===== src/rtl/ifmap_window_sequencer_if.sv =====
`default_nettype none
// ============================================================================
// ifmap_window_sequencer_if : cfg / read-request / response / window channels
// Rev 1.0
// ============================================================================
interface ifmap_window_sequencer_if #(
  parameter int WIN_W = 25
);
  logic             cfg_valid;
  logic             cfg_ready;
  logic [5:0]       cfg_size;
  logic             req_valid;
  logic             req_ready;
  logic [12:0]      req_addr;
  logic             rsp_valid;
  logic             rsp_ready;
  logic [WIN_W-1:0] rsp_window;
  logic             win_valid;
  logic             win_ready;
  logic [WIN_W-1:0] win_data;
  logic [5:0]       win_y;
  logic [5:0]       win_x;
  logic             win_ts;
  logic             win_last;
  logic             done;
  logic             cfg_err;

  modport master (
    input  cfg_valid, cfg_size, req_ready, rsp_valid, rsp_window, win_ready,
    output cfg_ready, req_valid, req_addr, rsp_ready,
           win_valid, win_data, win_y, win_x, win_ts, win_last, done, cfg_err
  );

  modport slave (
    output cfg_valid, cfg_size, req_ready, rsp_valid, rsp_window, win_ready,
    input  cfg_ready, req_valid, req_addr, rsp_ready,
           win_valid, win_data, win_y, win_x, win_ts, win_last, done, cfg_err
  );
endinterface
`default_nettype wire


===== src/rtl/ifmap_window_sequencer.sv =====
`default_nettype none
// ============================================================================
// ifmap_window_sequencer : walks (y, x, ts) origins, issues reads, tags windows
// Rev 1.0
// ============================================================================
module ifmap_window_sequencer #(
  parameter int WIN_W   = 25,
  parameter int MAX_DIM = 36,
  parameter int MAX_OUT = 4
) (
  input  wire logic                 clk,
  input  wire logic                 rst,
  ifmap_window_sequencer_if.master  bus
);

  localparam int         C_PW      = $clog2(MAX_OUT);
  localparam int         C_CW      = C_PW + 1;
  localparam logic [5:0] C_MAX_DIM = 6'(MAX_DIM);

  localparam logic [1:0] C_IDLE  = 2'd0;
  localparam logic [1:0] C_ISSUE = 2'd1;
  localparam logic [1:0] C_DRAIN = 2'd2;

  logic [1:0]       state_q, state_d;
  logic [5:0]       size_q, size_d;
  logic [5:0]       y_q, y_d;
  logic [5:0]       x_q, x_d;
  logic             ts_q, ts_d;
  logic [C_PW-1:0]  wr_ptr_q, wr_ptr_d;
  logic [C_PW-1:0]  rd_ptr_q, rd_ptr_d;
  logic [C_CW-1:0]  count_q, count_d;
  logic [13:0]      tag_mem_q [MAX_OUT];
  logic [13:0]      tag_mem_d [MAX_OUT];
  logic             win_valid_q, win_valid_d;
  logic [WIN_W-1:0] win_data_q, win_data_d;
  logic [5:0]       win_y_q, win_y_d;
  logic [5:0]       win_x_q, win_x_d;
  logic             win_ts_q, win_ts_d;
  logic             win_last_q, win_last_d;
  logic             done_q, done_d;
  logic             cfg_err_q, cfg_err_d;

  logic       cfg_ready;
  logic       req_valid;
  logic       rsp_ready;
  logic       fifo_full;
  logic       fifo_empty;
  logic       cfg_fire;
  logic       cfg_bad;
  logic       push;
  logic       pop;
  logic       win_fire;
  logic       last_origin;
  logic [5:0] size_m1;
  logic [13:0] rd_tag;

  assign fifo_full   = (count_q == C_CW'(MAX_OUT));
  assign fifo_empty  = (count_q == '0);
  assign size_m1     = size_q - 6'd1;
  assign last_origin = (y_q == size_m1) && (x_q == size_m1) && ts_q;
  assign cfg_fire    = bus.cfg_valid && cfg_ready;
  assign cfg_bad     = (bus.cfg_size == 6'd0) || (bus.cfg_size > C_MAX_DIM);
  assign push        = req_valid && bus.req_ready;
  assign pop         = bus.rsp_valid && rsp_ready;
  assign win_fire    = win_valid_q && bus.win_ready;
  assign rd_tag      = tag_mem_q[rd_ptr_q];

  always_ff @(posedge clk) begin
    if (rst) begin
      state_q     <= C_IDLE;
      size_q      <= '0;
      y_q         <= '0;
      x_q         <= '0;
      ts_q        <= 1'b0;
      wr_ptr_q    <= '0;
      rd_ptr_q    <= '0;
      count_q     <= '0;
      tag_mem_q   <= '{default: '0};
      win_valid_q <= 1'b0;
      win_data_q  <= '0;
      win_y_q     <= '0;
      win_x_q     <= '0;
      win_ts_q    <= 1'b0;
      win_last_q  <= 1'b0;
      done_q      <= 1'b0;
      cfg_err_q   <= 1'b0;
    end else begin
      state_q     <= state_d;
      size_q      <= size_d;
      y_q         <= y_d;
      x_q         <= x_d;
      ts_q        <= ts_d;
      wr_ptr_q    <= wr_ptr_d;
      rd_ptr_q    <= rd_ptr_d;
      count_q     <= count_d;
      tag_mem_q   <= tag_mem_d;
      win_valid_q <= win_valid_d;
      win_data_q  <= win_data_d;
      win_y_q     <= win_y_d;
      win_x_q     <= win_x_d;
      win_ts_q    <= win_ts_d;
      win_last_q  <= win_last_d;
      done_q      <= done_d;
      cfg_err_q   <= cfg_err_d;
    end
  end

  // Next-state: the final window leaving the output register retires the map.
  always_comb begin
    state_d = state_q;
    case (state_q)
      C_IDLE:  if (cfg_fire && !cfg_bad) state_d = C_ISSUE;
      C_ISSUE: if (push && last_origin) state_d = C_DRAIN;
      C_DRAIN: if (win_fire && win_last_q && fifo_empty) state_d = C_IDLE;
      default: state_d = C_IDLE;
    endcase
  end

  always_comb begin
    cfg_ready = (state_q == C_IDLE);
    req_valid = (state_q == C_ISSUE) && !fifo_full;
    rsp_ready = !fifo_empty && (!win_valid_q || bus.win_ready);
  end

  always_comb begin
    size_d    = size_q;
    y_d       = y_q;
    x_d       = x_q;
    ts_d      = ts_q;
    cfg_err_d = 1'b0;
    done_d    = (state_q == C_DRAIN) && win_fire && win_last_q && fifo_empty;

    if (cfg_fire) begin
      if (cfg_bad) begin
        cfg_err_d = 1'b1;
      end else begin
        size_d = bus.cfg_size;
        y_d    = '0;
        x_d    = '0;
        ts_d   = 1'b0;
      end
    end else if (push) begin
      ts_d = ~ts_q;
      if (ts_q) begin
        if (x_q == size_m1) begin
          x_d = '0;
          y_d = (y_q == size_m1) ? 6'd0 : y_q + 6'd1;
        end else begin
          x_d = x_q + 6'd1;
        end
      end
    end

    tag_mem_d = tag_mem_q;
    if (push) tag_mem_d[wr_ptr_q] = {y_q, x_q, ts_q, last_origin};
    wr_ptr_d = wr_ptr_q + C_PW'(push);
    rd_ptr_d = rd_ptr_q + C_PW'(pop);
    count_d  = count_q + C_CW'(push) - C_CW'(pop);

    win_valid_d = win_valid_q;
    win_data_d  = win_data_q;
    win_y_d     = win_y_q;
    win_x_d     = win_x_q;
    win_ts_d    = win_ts_q;
    win_last_d  = win_last_q;
    if (pop) begin
      win_valid_d = 1'b1;
      win_data_d  = bus.rsp_window;
      win_y_d     = rd_tag[13:8];
      win_x_d     = rd_tag[7:2];
      win_ts_d    = rd_tag[1];
      win_last_d  = rd_tag[0];
    end else if (win_fire) begin
      win_valid_d = 1'b0;
      win_last_d  = 1'b0;
    end
  end

  assign bus.cfg_ready = cfg_ready;
  assign bus.req_valid = req_valid;
  assign bus.req_addr  = {y_q, x_q, ts_q};
  assign bus.rsp_ready = rsp_ready;
  assign bus.win_valid = win_valid_q;
  assign bus.win_data  = win_data_q;
  assign bus.win_y     = win_y_q;
  assign bus.win_x     = win_x_q;
  assign bus.win_ts    = win_ts_q;
  assign bus.win_last  = win_last_q;
  assign bus.done      = done_q;
  assign bus.cfg_err   = cfg_err_q;

endmodule
`default_nettype wire


===== src/flat_wrapper.sv =====
// flat-port wrapper written by rule: the top's interface ports become plain ports
module ifmap_window_sequencer_flat 
#(
  parameter int WIN_W   = 25,
  parameter int MAX_DIM = 36,
  parameter int MAX_OUT = 4
)
  (clk, rst, bus_cfg_valid, bus_cfg_size, bus_req_ready, bus_rsp_valid, bus_rsp_window, bus_win_ready, bus_cfg_ready, bus_req_valid, bus_req_addr, bus_rsp_ready, bus_win_valid, bus_win_data, bus_win_y, bus_win_x, bus_win_ts, bus_win_last, bus_done, bus_cfg_err);
  ifmap_window_sequencer_if #(.WIN_W(WIN_W)) bus_i ();
  input  wire logic clk;
  input  wire logic rst;
  input wire logic [$bits(bus_i.cfg_valid)-1:0] bus_cfg_valid;
  input wire logic [$bits(bus_i.cfg_size)-1:0] bus_cfg_size;
  input wire logic [$bits(bus_i.req_ready)-1:0] bus_req_ready;
  input wire logic [$bits(bus_i.rsp_valid)-1:0] bus_rsp_valid;
  input wire logic [$bits(bus_i.rsp_window)-1:0] bus_rsp_window;
  input wire logic [$bits(bus_i.win_ready)-1:0] bus_win_ready;
  output wire logic [$bits(bus_i.cfg_ready)-1:0] bus_cfg_ready;
  output wire logic [$bits(bus_i.req_valid)-1:0] bus_req_valid;
  output wire logic [$bits(bus_i.req_addr)-1:0] bus_req_addr;
  output wire logic [$bits(bus_i.rsp_ready)-1:0] bus_rsp_ready;
  output wire logic [$bits(bus_i.win_valid)-1:0] bus_win_valid;
  output wire logic [$bits(bus_i.win_data)-1:0] bus_win_data;
  output wire logic [$bits(bus_i.win_y)-1:0] bus_win_y;
  output wire logic [$bits(bus_i.win_x)-1:0] bus_win_x;
  output wire logic [$bits(bus_i.win_ts)-1:0] bus_win_ts;
  output wire logic [$bits(bus_i.win_last)-1:0] bus_win_last;
  output wire logic [$bits(bus_i.done)-1:0] bus_done;
  output wire logic [$bits(bus_i.cfg_err)-1:0] bus_cfg_err;
  assign bus_i.cfg_valid = bus_cfg_valid;
  assign bus_i.cfg_size = bus_cfg_size;
  assign bus_i.req_ready = bus_req_ready;
  assign bus_i.rsp_valid = bus_rsp_valid;
  assign bus_i.rsp_window = bus_rsp_window;
  assign bus_i.win_ready = bus_win_ready;
  assign bus_cfg_ready = bus_i.cfg_ready;
  assign bus_req_valid = bus_i.req_valid;
  assign bus_req_addr = bus_i.req_addr;
  assign bus_rsp_ready = bus_i.rsp_ready;
  assign bus_win_valid = bus_i.win_valid;
  assign bus_win_data = bus_i.win_data;
  assign bus_win_y = bus_i.win_y;
  assign bus_win_x = bus_i.win_x;
  assign bus_win_ts = bus_i.win_ts;
  assign bus_win_last = bus_i.win_last;
  assign bus_done = bus_i.done;
  assign bus_cfg_err = bus_i.cfg_err;
  ifmap_window_sequencer #(.WIN_W(WIN_W), .MAX_DIM(MAX_DIM), .MAX_OUT(MAX_OUT)) u_core (.clk(clk), .rst(rst), .bus(bus_i));
endmodule

===== config.mk =====
export PLATFORM = asap7
export DESIGN_NAME = ifmap_window_sequencer_flat
export DESIGN_NICKNAME = d
export VERILOG_FILES = /design/src/rtl/ifmap_window_sequencer_if.sv /design/src/rtl/ifmap_window_sequencer.sv /design/src/flat_wrapper.sv
export SDC_FILE = /design/constraint.sdc
export NUM_CORES = 1
export LEC_CHECK = 0
export ABC_AREA = 1
export BUFFER_PORTS_ARGS = -buffer_cell BUFx2_ASAP7_75t_R
export CORE_MARGIN = 2.5
export CORE_UTILIZATION = 25
export CORNER = TC
export CTS_BUF_LIST = BUFx8_ASAP7_75t_R
export CTS_CLUSTER_DIAMETER = 20
export DETAILED_ROUTE_END_ITERATION = 10
export PLACE_DENSITY = 0.53
export SYNTH_ARGS = -nofsm -noshare
export SYNTH_HDL_FRONTEND = slang
export SYNTH_SLANG_ARGS = --single-unit

===== constraint.sdc =====
# times in ps, capacitances in fF
create_clock -name clk -period 410 [get_ports clk]
set_clock_uncertainty 15 [all_clocks]
set_input_delay 41 -clock clk [delete_from_list [all_inputs] [get_ports clk]]
set_output_delay 41 -clock clk [all_outputs]
set_load 2 [all_outputs]

===== asap7_excerpts/config.mk =====
# Excerpt of asap7/config.mk
# The design's config.mk overrides what is set with ?=.
export DONT_USE_CELLS          = *x1p*_ASAP7* *xp*_ASAP7*
export DONT_USE_CELLS          += SDF* ICG*
export MIN_ROUTING_LAYER       ?= M2
export MIN_CLK_ROUTING_LAYER   ?= M4
export MAX_ROUTING_LAYER       ?= M7

===== asap7_excerpts/tech.lef =====
# Excerpt of asap7/lef/asap7_tech_1x_201209.lef
LAYER M1
  TYPE ROUTING ;
  DIRECTION VERTICAL ;
  PITCH 0.036 ;
  WIDTH 0.018 ;
END M1
LAYER M2
  TYPE ROUTING ;
  DIRECTION HORIZONTAL ;
  WIDTH 0.018 ;
  PITCH 0.045 0.036 ;
END M2
LAYER M3
  TYPE ROUTING ;
  DIRECTION VERTICAL ;
  PITCH 0.036 ;
  WIDTH 0.018 ;
END M3
LAYER M4
  TYPE ROUTING ;
  DIRECTION HORIZONTAL ;
  PITCH 0.048 ;
  WIDTH 0.024 ;
END M4
LAYER M5
  TYPE ROUTING ;
  DIRECTION VERTICAL ;
  PITCH 0.048 ;
  WIDTH 0.024 ;
END M5
LAYER M6
  TYPE ROUTING ;
  DIRECTION HORIZONTAL ;
  PITCH 0.064 ;
  WIDTH 0.032 ;
END M6
LAYER M7
  TYPE ROUTING ;
  DIRECTION VERTICAL ;
  PITCH 0.064 ;
  WIDTH 0.032 ;
  TYPE ROUTING ;
  DIRECTION VERTICAL ;
END M7
# Excerpt of asap7/lef/asap7sc7p5t_28_R_1x_220121a.lef
SITE asap7sc7p5t
  CLASS CORE ;
  SIZE 0.054 BY 0.270 ;
END asap7sc7p5t

===== asap7_excerpts/setRC.tcl =====
# Excerpt of asap7/setRC.tcl
# Resistance in kohm and capacitance in fF, per um of wire. Final timing uses extracted values instead.
set_layer_rc -layer M2 -resistance 4.62311E-02 -capacitance 1.84542E-01
set_layer_rc -layer M3 -resistance 3.63251E-02 -capacitance 1.53955E-01
set_layer_rc -layer M4 -resistance 2.03083E-02 -capacitance 1.89434E-01
set_layer_rc -layer M5 -resistance 1.93005E-02 -capacitance 1.71593E-01
set_layer_rc -layer M6 -resistance 1.18619E-02 -capacitance 1.76146E-01
set_layer_rc -layer M7 -resistance 1.25311E-02 -capacitance 1.47030E-01
set_wire_rc -signal -resistance 3.23151E-02 -capacitance 1.73323E-01
set_wire_rc -clock -resistance 5.13971E-02 -capacitance 1.44549E-01

===== asap7_excerpts/cells.lib =====
/* An excerpt, not the whole library; the values are those that the flow read. Cells: for some kinds
   of gate, the type with the most total area after synthesis (run 1). It also covers part of the
   worst setup path after synthesis (run 1). Some of that path's arcs have their delay table, in
   full. Units and nominal conditions, the same in each file, are given once. Everything else is
   left out. */
/* asap7/lib/NLDM/asap7sc7p5t_AO_RVT_TT_nldm_211120.lib.gz */
library (asap7sc7p5t_AO_RVT_TT_nldm_211120) {
  delay_model : table_lookup;
  capacitive_load_unit (1,ff);
  leakage_power_unit : "1pW";
  time_unit : "1ps";
  voltage_unit : "1V";
  input_threshold_pct_fall : 50;
  input_threshold_pct_rise : 50;
  nom_temperature : 25;
  nom_voltage : 0.7;
  output_threshold_pct_fall : 50;
  output_threshold_pct_rise : 50;
  slew_lower_threshold_pct_fall : 10;
  slew_lower_threshold_pct_rise : 10;
  slew_upper_threshold_pct_fall : 90;
  slew_upper_threshold_pct_rise : 90;
  operating_conditions (PVT_0P7V_25C) {
    process : 1;
    temperature : 25;
    voltage : 0.7;
  }
  cell (AOI21x1_ASAP7_75t_R) {
    area : 0.11664;
    leakage_power () {
      value : 126.959;
    }
    pin (Y) {
      direction : output;
      function : "(!A1 * !B) + (!A2 * !B)";
    }
    pin (A1) {
      direction : input;
      capacitance : 1.11252;
      rise_capacitance : 1.09883;
      fall_capacitance : 1.11252;
    }
    pin (A2) {
      direction : input;
      capacitance : 0.963289;
      rise_capacitance : 0.963289;
      fall_capacitance : 0.962465;
    }
    pin (B) {
      direction : input;
      capacitance : 1.13437;
      rise_capacitance : 1.13437;
      fall_capacitance : 1.1324;
    }
  }
}
/* asap7/lib/NLDM/asap7sc7p5t_INVBUF_RVT_TT_nldm_220122.lib.gz */
library (asap7sc7p5t_INVBUF_RVT_TT_nldm_211120) {
  cell (INVx1_ASAP7_75t_R) {
    area : 0.04374;
    leakage_power () {
      value : 51.1588;
    }
    pin (Y) {
      direction : output;
      function : "!A";
    }
    pin (A) {
      direction : input;
      capacitance : 0.619928;
      rise_capacitance : 0.619928;
      fall_capacitance : 0.619647;
    }
  }
}
/* asap7/lib/NLDM/asap7sc7p5t_OA_RVT_TT_nldm_211120.lib.gz */
library (asap7sc7p5t_OA_RVT_TT_nldm_211120) {
  lu_table_template (delay_template_7x7_x1) {
    variable_1 : input_net_transition;
    variable_2 : total_output_net_capacitance;
  }
  cell (OA21x2_ASAP7_75t_R) {
    area : 0.10206;
    leakage_power () {
      value : 177.822;
    }
    pin (Y) {
      direction : output;
      function : "(A1 * B) + (A2 * B)";
    }
    pin (A1) {
      direction : input;
      capacitance : 0.554684;
      rise_capacitance : 0.547145;
      fall_capacitance : 0.554684;
    }
    pin (A2) {
      direction : input;
      capacitance : 0.584891;
      rise_capacitance : 0.583924;
      fall_capacitance : 0.584891;
    }
    pin (B) {
      direction : input;
      capacitance : 0.572654;
      rise_capacitance : 0.572654;
      fall_capacitance : 0.565111;
    }
  }
  cell (OAI21x1_ASAP7_75t_R) {
    area : 0.11664;
    pin (Y) {
      direction : output;
      function : "(!A1 * !A2) + (!B)";
      timing () {
        related_pin : "A2";
        timing_sense : negative_unate;
        timing_type : combinational;
        cell_rise (delay_template_7x7_x1) {
          index_1 ("5, 10, 20, 40, 80, 160, 320");
          index_2 ("0.72, 1.44, 2.88, 5.76, 11.52, 23.04, 46.08");
          values ( \
            "10.3322, 13.1683, 18.7966, 29.9517, 52.2451, 96.7766, 185.788", \
            "11.6909, 14.5349, 20.1832, 31.3675, 53.6559, 98.1501, 187.188", \
            "14.1583, 17.2087, 22.8561, 34.0502, 56.3046, 100.952, 189.98", \
            "17.7709, 21.4119, 27.9083, 39.3948, 61.8334, 106.403, 195.057", \
            "22.9054, 27.3503, 35.5232, 49.1045, 72.5953, 117.166, 206.036", \
            "29.9966, 36.0839, 46.4939, 63.1631, 91.4179, 138.746, 228.205", \
            "40.5997, 48.6266, 61.9226, 83.4973, 119.041, 175.968, 270.975" \
          );
        }
      }
    }
    pin (A1) {
      direction : input;
      capacitance : 1.1124;
      rise_capacitance : 1.1124;
      fall_capacitance : 1.09705;
    }
    pin (A2) {
      direction : input;
      capacitance : 0.952497;
      rise_capacitance : 0.952497;
      fall_capacitance : 0.952422;
    }
    pin (B) {
      direction : input;
      capacitance : 1.25069;
      rise_capacitance : 1.24855;
      fall_capacitance : 1.25069;
    }
  }
}
/* asap7/lib/NLDM/asap7sc7p5t_SEQ_RVT_TT_nldm_220123.lib */
library (asap7sc7p5t_SEQ_RVT_TT_nldm_220123) {
  lu_table_template (delay_template_7x7) {
    variable_1 : input_net_transition;
    variable_2 : total_output_net_capacitance;
  }
  cell (DFFHQNx1_ASAP7_75t_R) {
    area : 0.2916;
    leakage_power () {
      value : 229.737;
    }
    pin (QN) {
      direction : output;
      function : "IQN";
      timing () {
        related_pin : "CLK";
        timing_sense : non_unate;
        timing_type : rising_edge;
        cell_fall (delay_template_7x7) {
          index_1 ("5, 10, 20, 40, 80, 160, 320");
          index_2 ("0.72, 1.44, 2.88, 5.76, 11.52, 23.04, 46.08");
          values ( \
            "45.3965, 50.6291, 58.9449, 71.3712, 92.0028, 130.155, 205.035", \
            "47.1353, 52.3665, 60.6831, 73.1098, 93.7363, 131.906, 206.78", \
            "50.4067, 55.6394, 63.9543, 76.3841, 97.0178, 135.181, 210.049", \
            "56.0443, 61.2689, 69.5821, 82.014, 102.663, 140.816, 215.688", \
            "63.7522, 69.0054, 77.3232, 89.7627, 110.403, 148.556, 223.446", \
            "74.2208, 79.4393, 87.7537, 100.194, 120.85, 159.017, 233.905", \
            "88.24, 93.4425, 101.744, 114.199, 134.848, 173.039, 247.907" \
          );
        }
      }
    }
    pin (CLK) {
      direction : input;
      capacitance : 0.474736;
      rise_capacitance : 0.474467;
      fall_capacitance : 0.474736;
    }
    pin (D) {
      direction : input;
      capacitance : 0.558822;
      rise_capacitance : 0.558822;
      fall_capacitance : 0.555706;
    }
    ff (IQN,IQNN) {
      clocked_on : "CLK";
      next_state : "!D";
    }
  }
}
/* asap7/lib/NLDM/asap7sc7p5t_SIMPLE_RVT_TT_nldm_211120.lib.gz */
library (asap7sc7p5t_SIMPLE_RVT_TT_nldm_211120) {
  lu_table_template (delay_template_7x7_x1) {
    variable_1 : input_net_transition;
    variable_2 : total_output_net_capacitance;
  }
  cell (NAND2x1_ASAP7_75t_R) {
    area : 0.08748;
    leakage_power () {
      value : 91.2355;
    }
    pin (Y) {
      direction : output;
      function : "(!A) + (!B)";
    }
    pin (A) {
      direction : input;
      capacitance : 0.990183;
      rise_capacitance : 0.990183;
      fall_capacitance : 0.953971;
    }
    pin (B) {
      direction : input;
      capacitance : 0.990331;
      rise_capacitance : 0.988843;
      fall_capacitance : 0.990331;
    }
  }
  cell (NAND2x2_ASAP7_75t_R) {
    area : 0.1458;
    pin (Y) {
      direction : output;
      function : "(!A) + (!B)";
      timing () {
        related_pin : "B";
        timing_sense : negative_unate;
        timing_type : combinational;
        cell_rise (delay_template_7x7_x1) {
          index_1 ("5, 10, 20, 40, 80, 160, 320");
          index_2 ("1.44, 2.88, 5.76, 11.52, 23.04, 46.08, 92.16");
          values ( \
            "8.55846, 11.6375, 17.5814, 29.141, 52.0179, 97.6616, 188.907", \
            "10.295, 13.3457, 19.2224, 30.8196, 53.7091, 99.3381, 190.594", \
            "13.4508, 16.9193, 22.8014, 34.3481, 57.3793, 103.087, 194.19", \
            "17.9853, 22.6464, 30.0821, 42.0118, 64.8345, 110.384, 201.503", \
            "24.4276, 30.8978, 40.9095, 56.0028, 79.8764, 125.16, 216.191", \
            "33.6499, 42.5444, 56.2274, 77.4247, 108.551, 155.981, 247.081", \
            "47.8284, 59.1631, 78.1231, 107.036, 149.713, 212.42, 307.624" \
          );
        }
      }
    }
    pin (A) {
      direction : input;
      capacitance : 1.92205;
      rise_capacitance : 1.92205;
      fall_capacitance : 1.84754;
    }
    pin (B) {
      direction : input;
      capacitance : 2.03952;
      rise_capacitance : 2.03814;
      fall_capacitance : 2.03952;
    }
  }
}

# ---- Word-level counts from Yosys, hierarchy flattened
# Index checks and enable logic that the tools add are counted.
# Widths: inputs -> output; s select.
dict set report totals {
  output_inout_bits 58
  word_cells 107
  inputBits 37
  ff_bits 126
}
dict set report classes {
  order_cmp 4
  n_reduce_logical 35
  n_mux 27
  n_eq_ne 9
  add_sub_neg 7
  n_bitwise 5
}
# cell n
set ops {}
lappend ops {{$mux 6} 10}
lappend ops {{$bwmux 56} 1}
lappend ops {{$mux 14} 3}
lappend ops {{$bmux 14 s2} 1}
lappend ops {{$demux 14 s2} 1}
lappend ops {{$logic_and 1x1->1} 16}
lappend ops {{$add 6x1->6 const B} 2}
lappend ops {{$eq 6x6->1} 2}
lappend ops {{$reduce_bool 2->1} 4}
lappend ops {{$mux 1} 7}
lappend ops {{$ge 3x3->1 const B} 2}
lappend ops {{$gt 6x6->1 const B} 1}
lappend ops {{$logic_not 6->1} 1}
lappend ops {{$mux 2} 3}
lappend ops {{$not 2->3} 2}
lappend ops {{$pmux 2 s3} 1}
lappend ops {{$reduce_and 3->1} 2}
lappend ops {{$sub 6x1->6 const B} 1}
lappend ops {{$add 2x1->2} 2}
lappend ops {{$logic_not 1->1} 4}
lappend ops {{$ne 2x1->1 const B} 2}
lappend ops {{$ne 2x2->1 const B} 2}
lappend ops {{$reduce_and 2->1} 2}
lappend ops {{$reduce_and 4->1} 1}
lappend ops {{other kinds (11)} 14}

# ---- Depth between registers and ports, before layout
# Gate-level depths: netlist (run 1).
dict set report depth {
  depth_word 7
  depth_mapped 13
  mapped_depth_nobuf 12
}

# ---- Worst setup path before layout (run 1)
# No wires, ideal clock.
dict set report synth_timing {
  path_kind {flip-flop to flip-flop}
  startpoint {register u_core.size_q[0]}
  endpoint {register u_core.x_q[0]}
  arrival_time_ps 303.7
  n_path_buf 1
  setup_time_ps 20.8
  stages_incl_launch_ff 12
  slack_ps 70.5
  required_ps 374.2
  period_less_slack_ps 339.5
  path_cell_list {DFFHQNx1 -> BUFx12f -> NAND2x2 -> NOR2x2 -> NAND2x2 -> NOR2x2 -> OAI21x1 -> NAND2x1 -> NAND2x2 -> NOR2x2 -> OAI21x1 -> AND4x1}
}
dict set report synth_between {
  elab_chain_len 6
}
# item line_no
set synth_rtl {}
lappend synth_rtl {{from (decl)} ifmap_window_sequencer.sv:25} ;# logic [5:0] size_q, size_d;
lappend synth_rtl {{from (signal assigned)} ifmap_window_sequencer.sv:89} ;# size_q <= size_d;
lappend synth_rtl {{$sub 6x1->6} ifmap_window_sequencer.sv:59} ;# assign size_m1 = size_q - 6'd1;
lappend synth_rtl {{$eq 6x6->1} ifmap_window_sequencer.sv:145} ;# if (x_q == size_m1) begin
lappend synth_rtl {{$mux 6} ifmap_window_sequencer.sv:145}
lappend synth_rtl {{$mux 6} ifmap_window_sequencer.sv:144} ;# if (ts_q) begin
lappend synth_rtl {{$mux 6} ifmap_window_sequencer.sv:142} ;# end else if (push) begin
lappend synth_rtl {{$mux 6} ifmap_window_sequencer.sv:133} ;# if (cfg_fire) begin
lappend synth_rtl {{to (signal assigned)} ifmap_window_sequencer.sv:73} ;# x_q <= '0;
lappend synth_rtl {{to (signal assigned)} ifmap_window_sequencer.sv:91} ;# x_q <= x_d;
lappend synth_rtl {{to (decl)} ifmap_window_sequencer.sv:27} ;# logic [5:0] x_q, x_d;
# No other way between the ends. The select of a mux whose other input is x is not followed.
# A chain may end at the register's enable or synchronous reset.

# ---- Final worst setup path (run 1)
dict set report layout_timing {
  startpoint {register u_core.size_q[2]}
  endpoint {register u_core.y_q[1]}
}
dict set report layout_between {
  elab_chain_len 7
  elab_cells_between_ends 10
  cone_classes {1 x add/sub; 2 x eq/ne; 5 x mux; 2 x reduce/logical}
}
# item line_no
set layout_rtl {}
lappend layout_rtl {{$sub 6x1->6 *} ifmap_window_sequencer.sv:59}
lappend layout_rtl {{$eq 6x6->1} ifmap_window_sequencer.sv:147} ;# y_d = (y_q == size_m1) ? 6'd0 : y_q + 6'd1;
lappend layout_rtl {{$mux 6} ifmap_window_sequencer.sv:147}
lappend layout_rtl {{$mux 6} ifmap_window_sequencer.sv:145}
lappend layout_rtl {{$mux 6} ifmap_window_sequencer.sv:144}
lappend layout_rtl {{$mux 6} ifmap_window_sequencer.sv:142}
lappend layout_rtl {{$mux 6} ifmap_window_sequencer.sv:133}
lappend layout_rtl {{to (signal assigned)} ifmap_window_sequencer.sv:90} ;# y_q <= y_d;
lappend layout_rtl {{to (decl)} ifmap_window_sequencer.sv:26} ;# logic [5:0] y_q, y_d;
# Mark *: on every way between the ends. The rest lies on a longest branch, timed or not. The select of a mux whose other input is x is not followed.

# ---- The excerpt's cells in the synthesized netlist (run 1)
# cell n total_area_um2
set synth_cells_by_type {}
lappend synth_cells_by_type {DFFHQNx1 126 36.742}
lappend synth_cells_by_type {OA21x2 129 13.166}
lappend synth_cells_by_type {AOI21x1 58 6.765}
lappend synth_cells_by_type {NAND2x1 71 6.211}
lappend synth_cells_by_type {INVx1 94 4.112}
lappend synth_cells_by_type {OAI21x1 14 1.633}
lappend synth_cells_by_type {NAND2x2 5 0.729}
lappend synth_cells_by_type {{other types (25)} 223 22.453}
lappend synth_cells_by_type {total 720 91.810}

# ---- Cell delays on the worst setup path before layout (run 1)
# No wires, ideal clock.
dict set report synth_path_start {
  path_kind {flip-flop to flip-flop}
  launch_clock_arrival_ps 0.0
}
# cell arc edges input_transition_ps load_cap_fF cell_delay_ps
set synth_path_arcs {}
lappend synth_path_arcs {DFFHQNx1 CLK->QN rise->fall 0.0 2.34 54.1}
lappend synth_path_arcs {BUFx12f A->Y fall->fall 31.2 12.47 27.7}
lappend synth_path_arcs {NAND2x2 A->Y fall->rise 13.4 3.07 16.6}
lappend synth_path_arcs {NOR2x2 B->Y rise->fall 20.9 3.95 17.1}
lappend synth_path_arcs {NAND2x2 B->Y fall->rise 19.5 3.96 18.9}
lappend synth_path_arcs {NOR2x2 B->Y rise->fall 24.5 1.51 12.8}
lappend synth_path_arcs {OAI21x1 A2->Y fall->rise 20.1 0.99 15.3}
lappend synth_path_arcs {NAND2x1 B->Y rise->fall 19.0 1.85 14.1}
lappend synth_path_arcs {NAND2x2 A->Y fall->rise 17.1 3.37 18.6}
lappend synth_path_arcs {NOR2x2 B->Y rise->fall 22.8 2.14 13.9}
lappend synth_path_arcs {OAI21x1 A2->Y fall->rise 15.4 10.40 50.8}
lappend synth_path_arcs {AND4x1 A->Y rise->rise 95.7 0.56 43.7}
dict set report synth_path_end {
  arrival_time_ps 303.7
  required_ps 374.2
  slack_ps 70.5
}

==> results of run 1 <==
-- synth_stat cells --
master and count:
BUFx4f 1, OA21x2 129, XOR2x2 16, NAND2x2 5, AND3x1 11, NOR3x1 2
INVx1 94, AND2x4 1, OR4x1 3, NAND2x1 71, OR3x1 1, AO221x1 5
DFFHQNx1 126, AO21x1 48, BUFx2 45, NOR2x2 6, INVx2 4, OA211x2 9
AND4x1 3, FAx1 1, AOI21x1 58, XNOR2x1 1, XNOR2x2 2, AND2x2 11
BUFx12f 1, AO32x1 9, NAND3x2 1, BUFx6f 2, INVx4 2, NAND3x1 3
OAI21x1 14, NOR2x1 35
-- worst max-delay path, delay by kind of cell (launching register included) --
| family | cells | cell delay [ps] |
|---|---|---|
| simple gates | 6 | 156 |
| flops | 1 | 88 |
| compound gates | 3 | 85 |
| buf+inv | 1 | 29 |
-- area by class of cell --
class	instances	area, um^2
fill	1650	254
multi-input combinational	445	46.6
sequential	126	36.8
timing repair buffer	151	11.4
inverter	100	4.53
tap	140	4.08
clock buffer	20	3.50
clock inverter	12	0.846
-- kinds of logic after synthesis --
| kind of cell | after synthesis | share of synthesized area, % |
|---|---|---|
| compound gates | 272 | 31.1 |
| xor+xnor | 19 | 3.33 |
| fa+ha+maj | 1 | 0.222 |
| buf+inv | 149 | 9.23 |
| flops | 126 | 40.0 |
| simple gates | 153 | 16.1 |
-- routing by layer --
layer | part of all wire (%) | wire length, um
M6 | 0 | 0
M3 | 43 | 944
M5 | 2.7 | 60
M4 | 9.3 | 203
M2 | 45 | 982
M7 | 0 | 0
-- registers in the layout, indices dropped and copies added, names as in the netlist --
name                  count
u_core.y_q                6
u_core.bus.win_y          6
u_core.tag_mem_q         56
u_core.bus.cfg_err        1
u_core.bus.win_data      25
u_core.wr_ptr_q           2
u_core.bus.win_valid      1
u_core.x_q                6
u_core.count_q            3
u_core.state_q            2
u_core.bus.win_last       1
u_core.bus.win_ts         1
u_core.size_q             6
u_core.bus.done           1
u_core.rd_ptr_q           2
u_core.bus.win_x          6
u_core.ts_q               1
-- final timing paths --
kind | endpoint | slack (ps) | start | cells past startpoint
worst max-delay path | u_core.y_q[1]$_SDFFE_PP0P_ | 21 | u_core.size_q[2]$_SDFFE_PP0P_ | 10
worst min-delay path | u_core.bus.win_data[0]$_SDFFE_PP0P_ | 4 | bus_rsp_window[0] | 3
worst max register to register | u_core.y_q[1]$_SDFFE_PP0P_ | 21 | u_core.size_q[2]$_SDFFE_PP0P_ | 10
worst min register to register | u_core.tag_mem_q[19]$_SDFFE_PP0P_ | 39 | u_core.tag_mem_q[19]$_SDFFE_PP0P_ | 1
-- stage by stage --
stage          hold WS [ps]  cell area, um^2  util, %
2_1_floorplan          36.8             91.8        -
3_3_place_gp           38.5              101     27.9
3_5_place_dp           38.8              101     27.9
4_1_cts              0.0213              107     29.7
5_1_grt              0.0214              108     29.8
6_report               4.31              108     29.8
-- timing repair --
| item | 4_1_cts | 5_1_grt |
|---|---|---|
| hold buffers | 28 | 8 |
| setup endpoints to repair | 0 | 5 |
| endpoints found under the hold margin | 28 | 8 |
| resized for setup | 0 | 1 |
-- power breakdown --
| group | internal [mW] | switching [mW] | total [mW] |
|---|---|---|---|
| registers | 0.459 | 0.0221 | 0.481 |
| clock network | 0.174 | 0.148 | 0.322 |
| logic | 0.213 | 0.224 | 0.437 |
| total | 0.847 | 0.394 | 1.24 |
==> metrics.md, run 1 <==
| Metric | Value |
|---|---|
| Ant diodes | `0` |
| GR peak layer | `M2` |
| Critical Path Start Type | `flop` |
| Share of post-route cells with drive strength above 1 | `43.2%` |
| Clock Path Buffers | `2` |
| H-Tree Depth | `4` |
| Tightest Pin Transition | `between 150 and 200 ps` |
| Leak | `99.7 nW` |
| Die area | `around 600 um^2` |
| Final Non-Filler Cells | `~1000` |
| Tcrit/Tclk final | `94.8%` |
| Power per cell area | `11500 nW/um^2` |
| DR vias/cell | `6.43` |
| Min Tclk post-route | `~390 ps` |
| Vias | `about 6400` |
| Drt drc | `0` |
| Reg clk slew, reported paths | `roughly 16 ps` |
| Syn_nets | `between 700 and 800` |
| Worst min-delay path class | `input port to flop` |
| Area grow syn2layout | `17.4%` |
| Total of max-cap violations | `0` |
| Critical path capture point type | `flop` |
| Slew margin rel. | `between 40 and 50%` |
| Hold Vio Cnt, Final | `0` |
| Grt M4 use | `under 10%` |
| Synth Instances | `a little over 700` |
| M3 Use GR | `under 10%` |
| Row count | `70` |
| Worst Path Max Fanout | `10` |
| Cell mode on critical path | `NOR2x2` |
| Main area contributors after synthesis | `DFFHQNx1 (40%), OA21x2 (14%), AOI21x1 (7.4%), NAND2x1 (6.8%), AO21x1 (4.6%)` |
| Synth Register Bits | `between 100 and 150` |
| Pre-CTS setup slack | `approximately 22 ps` |
| CTS root buf | `BUFx8` |
| Setup Viol. Count Final | `0` |
| Pwr Total | `about 1.2 mW` |
| Number of global-route vias before repair | `roughly 5700` |
| CTS tree | `done` |
| Total track usage | `4.48%` |
| Most common cell after layout, fill and taps aside | `BUFx2` |
| First DRT Iteration DRCs | `84` |
| Area share of the largest cell type after synthesis | `between 40% and 50%` |
| Core Region | `361 um^2` |
| Arrival time worst endpoint | `between 400 and 500 ps` |
| Peak Freq | `approximately 2600 MHz` |
| # IOs | `95` |
| Drt first pass iters | `4` |
| I/O Buffers | `94` |
| Final WL | `approximately 2200 um` |
| Total negative setup slack | `0 ps` |
| Register area share after synthesis | `~40%` |
| RSZ-0062 raised after global routing | `false` |
| WL/cell | `~2.2 um` |
| Largest incremental delay on the critical path | `between 80 and 90 ps` |
| Clk Latency, worst-skew pair | `approximately 63 ps` |
| Worst vdd ir | `between 0.002 and 0.0025 V` |
| GR Layer Usage M2 | `between 10% and 20%` |
| YS warnings | `1` |
| Global-route wire length before repair | `~3300 um` |
| Critical-path cell list | `NAND3x2 -> NOR2x2 -> NAND3x1 -> AOI21x1 -> NOR2x2 -> NOR2x2 -> OAI21x1 -> INVx4 -> NAND2x1 -> AOI21x1` |
| Most frequent cells in the layout | `BUFx2 (130), OA21x2 (129), DFFHQNx1 (125)` |
| Slowest cell on the critical path | `DFFHQNx1` |
| Largest net degree at the start of global routing | `53` |
| Routed Antenna Nets | `0` |
| Setup CP Type | `flop to flop` |
| Final worst slack | `~21 ps` |
| # nets final | `879` |
| Die Y | `approximately 24 um` |
| Final Slew Violations | `0` |
| Clk sinks | `between 100 and 150` |
| Area leader, netlist | `DFFHQNx1` |
| Synth Cell Area | `91.8 um^2` |
| Num CTS Buffers | `17` |
| Run status | `finished, final reports clean` |
| Detail Placement HPWL | `between 1500 and 2000 um` |
| Avg Inst Size Synth | `roughly 0.13 um^2` |
| Cells after DPL | `slightly above 900` |
| Die extent in x | `approximately 24 um` |
| GR Overflow Total | `0` |
| Initial Util | `between 20% and 30%` |
| Post-CTS repair timing setup buffer count | `0` |
| WP data required | `around 450 ps` |
| Post-synth cell types | `32` |
| Gpl congestion | `roughly 0.53` |
Power figures use the tool's default switching activity.
==> inputs of run 2 (changes only) <==
Settings changed: CAP_MARGIN set to 10, HOLD_SLACK_MARGIN set to 5.0.
==> run 2 against run 1 <==
Effect of this change:
- final cell count rose by 2.1%
- sequential cell count is the same
- first-iteration DRC count is the same
- critical path type unchanged
- critical path depth is the same
- core utilization grew 0.42 points
- largest power group unchanged
==> metrics.md, run 2 (same netlist as run 1, synthesis figures left out) <==
| Metric | Value |
|---|---|
| Core Region | `361 um^2` |
| Reg clk slew, reported paths | `about 15 ps` |
| GR Overflow Total | `0` |
| Drt first pass iters | `3` |
| Initial Util | `between 20% and 30%` |
| Ant diodes | `0` |
| Critical path capture point type | `flop` |
| Pwr Total | `1.24 mW` |
| Row count | `70` |
| Share of post-route cells with drive strength above 1 | `about 45%` |
| Setup Viol. Count Final | `0` |
| Vias | `6498` |
| CTS root buf | `BUFx8` |
| CTS tree | `done` |
| Hold WS | `9.84 ps` |
| RSZ-0062 raised after global routing | `false` |
| Detail Placement HPWL | `around 1600 um` |
| WL/cell | `between 2 and 2.5 um` |
| Min Tclk post-route | `389 ps` |
| Hold Vio Cnt, Final | `0` |
| # IOs | `95` |
| Slew margin rel. | `48.0%` |
| Gpl congestion | `0.527` |
| First DRT Iteration DRCs | `between 80 and 90` |
| Arrival time worst endpoint | `between 400 and 500 ps` |
| Leak | `around 100 nW` |
| Clk Latency, worst-skew pair | `around 63 ps` |
| Global-route wire length before repair | `about 3300 um` |
| Power per cell area | `~11000 nW/um^2` |
| I/O Buffers | `94` |
| Setup CP Type | `flop to flop` |
| Area grow syn2layout | `19.0%` |
| Tcrit/Tclk final | `between 90 and 100%` |
| DR vias/cell | `6.40` |
| Drt drc | `0` |
| Die area | `584 um^2` |
| Num CTS Buffers | `17` |
| H-Tree Depth | `4` |
| Number of global-route vias before repair | `slightly below 6000` |
| WP data required | `446 ps` |
| Total track usage | `4.52%` |
| Final instance area | `approximately 110 um^2` |
| Total of max-cap violations | `0` |
| Run status | `finished, final reports clean` |
| Register with the most flip-flops | `u_core.tag_mem_q` |
| Clk sinks | `about 130` |
| Die Y | `between 20 and 25 um` |
| Largest net degree at the start of global routing | `between 50 and 60` |
| Die extent in x | `about 24 um` |
| Post-CTS repair timing setup buffer count | `0` |
| Critical Path Start Type | `flop` |
| Worst min-delay path class | `input port to flop` |
| Peak Freq | `2570 MHz` |
| Routed Antenna Nets | `0` |
| Final Slew Violations | `0` |
| Most frequent cells in the layout | `BUFx2 (151), OA21x2 (129), DFFHQNx1 (125)` |
| # nets final | `900` |
| Max FFs per register | `56` |
| Worst Path Max Fanout | `10` |
| Final WL | `roughly 2200 um` |
| Most common cell after layout, fill and taps aside | `BUFx2` |
| Placed Area | `about 100 um^2` |
| Total negative setup slack | `0 ps` |
| Tightest Pin Transition | `166 ps` |
| Clock Path Buffers | `2` |
| Worst vdd ir | `~0.0024 V` |
==> run 2: final timing paths <==
check,startpoint,end,slack (ps),cells after the start
setup / recovery,u_core.size_q[2]$_SDFFE_PP0P_,u_core.y_q[1]$_SDFFE_PP0P_,21,10
hold / removal,bus_req_ready,u_core.wr_ptr_q[0]$_SDFF_PP0_,10,3
setup reg to reg,u_core.size_q[2]$_SDFFE_PP0P_,u_core.y_q[1]$_SDFFE_PP0P_,21,10
hold reg to reg,u_core.tag_mem_q[19]$_SDFFE_PP0P_,u_core.tag_mem_q[19]$_SDFFE_PP0P_,39,1
==> run 2: final cells by class <==
type / instances / area (um^2)
Clock buffer: 20 / 3.50
Clock inverter: 12 / 0.846
Fill cell: 1641 / 252
Inverter: 100 / 4.53
Multi-Input combinational cell: 445 / 46.6
Sequential cell: 126 / 36.8
Tap cell: 140 / 4.08
Timing Repair Buffer: 172 / 13.0
==> run 2: power by group <==
group / total, mW / internal, mW / switching (mW)
combinational: 0.441 / 0.216 / 0.225
clock: 0.322 / 0.174 / 0.148
sequential: 0.481 / 0.459 / 0.0221
==> run 2: per-layer routing <==
metal | part of all wire, % | wire length [um] | global-route usage, % | vias up
M1 | - | - | - | 2641
M2 | 45 | 996 | 10.6 | 3584
M3 | 43 | 961 | 8.27 | 236
M4 | 8.7 | 193 | 2.15 | 37
M5 | 2.8 | 62 | 1.12 | 0
M6 | 0 | 0 | 0 | 0
M7 | 0 | 0 | 0 | -
==> run 2: worst max-delay path: stages (launching register included) <==
cell and delay (ps):
DFFHQNx1 88, NAND3x2 47, NOR2x2 29, NAND3x1 26
AOI21x1 18, NOR2x2 19, NOR2x2 16, OAI21x1 55
INVx4 29, NAND2x1 20, AOI21x1 11
==> run 2: per-stage QoR <==
stage / util (%) / cells / setup slack [ps]
2_1_floorplan: - / 720 / 70.5
3_3_place_gp: 27.9 / 926 / 25.4
3_5_place_dp: 27.9 / 926 / 21.5
4_1_cts: 30.2 / 1015 / 13.8
5_1_grt: 30.2 / 1015 / 6.52
6_report: 30.2 / 1015 / 21.2
==> run 2: what timing repair did <==
item / CTS / global route
hold buffers: 57 / 0
endpoints found under the setup margin: 0 / 5
hold endpoints to repair: 32 / 0
gates resized for setup: 0 / 1
==> inputs of run 3 (changes only) <==
--- a/config.mk
+++ b/config.mk
@@ -18,2 +18,3 @@
 export PLACE_DENSITY = 0.53
+export REMOVE_ABC_BUFFERS = 1
 export SYNTH_ARGS = -nofsm -noshare
--- a/constraint.sdc
+++ b/constraint.sdc
@@ -5,2 +5,2 @@
 set_output_delay 41 -clock clk [all_outputs]
-set_load 2 [all_outputs]
+set_load 10 [all_outputs]
==> run 3 against run 2 <==
Effect of this change:
- sequential share of layout area decreased by 0.12 points
- core utilization grew 0.093 points
- critical endpoint is now u_core.y_q[4]$_SDFFE_PP0P_
- power grew 12%
- critical path depth did not move
- design area is 0.31% higher
- die area unchanged
- largest cell class unchanged
- highest routed layer unchanged
- worst setup slack gained 2.2 ps
- sequential power about the same
==> metrics.md, run 3 (same netlist as run 1, synthesis figures left out) <==
| Metric | Value |
|---|---|
| Drt drc | `0` |
| RSZ-0062 raised after global routing | `false` |
| Most frequent cells in the layout | `BUFx2 (152), OA21x2 (129), DFFHQNx1 (126)` |
| CTS tree | `done` |
| Tightest Pin Transition | `182 ps` |
| First DRT Iteration DRCs | `just over 90` |
| Worst Path Max Fanout | `10` |
| Routed Antenna Nets | `0` |
| Tcrit/Tclk final | `a little over nine tenths` |
| CTS Hold Bufs | `between 50 and 60` |
| CTS root buf | `BUFx8` |
| Num CTS Buffers | `17` |
| Hold Vio Cnt, Final | `0` |
| Register with the most flip-flops | `u_core.tag_mem_q` |
| Worst min-delay path class | `input port to flop` |
| Post-CTS repair timing setup buffer count | `0` |
| Leak | `about 100 nW` |
| Clk Latency, worst-skew pair | `approximately 64 ps` |
| Final Slew Violations | `0` |
| Arrival time worst endpoint | `between 400 and 500 ps` |
| Area grow syn2layout | `19.4%` |
| I/O Buffers | `between 90 and 100` |
| Final Core Density | `a little under a third` |
| H-Tree Depth | `4` |
| Row count | `70` |
| Die extent in x | `roughly 24 um` |
| # IOs | `95` |
| Critical Path Start Type | `flop` |
| DR vias/cell | `between 6 and 7` |
| Initial Util | `around a quarter` |
| Pwr Total | `1.39 mW` |
| Total of max-cap violations | `0` |
| WP data required | `449 ps` |
| Total negative setup slack | `0 ps` |
| Max FFs per register | `between 50 and 60` |
| Total track usage | `approximately 4.7%` |
| Power per cell area | `roughly 13000 nW/um^2` |
| Clk sinks | `between 100 and 150` |
| WL/cell | `around 2.2 um` |
| Most common cell after layout, fill and taps aside | `BUFx2` |
| # nets final | `~900` |
| Global-route wire length before repair | `~3400 um` |
| Drt first pass iters | `4` |
| Largest net degree at the start of global routing | `53` |
| Detail Placement HPWL | `approximately 1600 um` |
| Number of global-route vias before repair | `a little under 6000` |
| Die Y | `around 24 um` |
| Min Tclk post-route | `approximately 390 ps` |
| Setup CP Type | `flop to flop` |
| Reg clk slew, reported paths | `approximately 17 ps` |
| Gpl congestion | `approximately 0.52` |
| Critical path capture point type | `flop` |
| Final WL | `roughly 2200 um` |
| Slew margin rel. | `43.2%` |
| Worst vdd ir | `slightly below 0.003 V` |
| GR Overflow Total | `0` |
| Placed Area | `a little over 100 um^2` |
| Setup Viol. Count Final | `0` |
| Run status | `finished, final reports clean` |
| Vias | `about 6400` |
| Core Region | `361 um^2` |
| Peak Freq | `2590 MHz` |
| Final instance area | `about 110 um^2` |
| Clock Path Buffers | `2` |
| Share of post-route cells with drive strength above 1 | `between 40% and 50%` |
| Ant diodes | `0` |
| Die area | `584 um^2` |
| Cts repair resizes | `0` |
## run 3: critical path, cell delays in order (launching register included)
cell and delay [ps]:
DFFHQNx1 88, NAND3x2 46, NOR2x2 29, NAND3x1 25
AOI21x1 18, NOR2x2 18, NOR2x2 16, OAI21x1 57
INVx4 29, NAND2x1 20, AOI21x1 11
## run 3: layer usage
metal / wire length (um) / up-vias / track usage (%)
M4: 174 / 57 / 2.06
M6: 0 / 0 / 0
M7: 0 / - / 0
M3: 1020 / 226 / 8.79
M2: 964 / 3515 / 10.5
M1: - / 2643 / -
M5: 65 / 0 / 1.29
## run 3: metrics by stage
stage	worst slack [ps]	hold slack, ps	instances
global placement	33.0	38.5	926
CTS	21.7	9.38	1016
finish	23.4	11.2	1016
global route	6.67	8.89	1016
floorplan	-79.4	20.7	671
detailed placement	29.9	39.0	926
## run 3: layout make-up
type                       instances  area [um^2]
fill                            1688          252
multi-input combinational        445         46.6
sequential                       126         36.7
timing repair buffer             173         13.1
inverter                         100         4.55
tap                              140         4.08
clock buffer                      20         3.50
clock inverter                    12         1.05
## run 3: report_power, final
part           switching [mW]  internal [mW]
logic                   0.358          0.218
registers              0.0215          0.459
clock network           0.160          0.178
total                   0.539          0.854
## run 3: worst paths after layout
| check | to | slack, ps | from | depth (start not counted) |
|---|---|---|---|---|
| max | u_core.y_q[4]$_SDFFE_PP0P_ | 23 | u_core.size_q[2]$_SDFFE_PP0P_ | 10 |
| min | u_core.bus.win_valid$_SDFFE_PP0P_ | 11 | bus_win_ready | 4 |
| max reg2reg | u_core.y_q[4]$_SDFFE_PP0P_ | 23 | u_core.size_q[2]$_SDFFE_PP0P_ | 10 |
| min reg2reg | u_core.tag_mem_q[16]$_SDFFE_PP0P_ | 39 | u_core.tag_mem_q[16]$_SDFFE_PP0P_ | 1 |
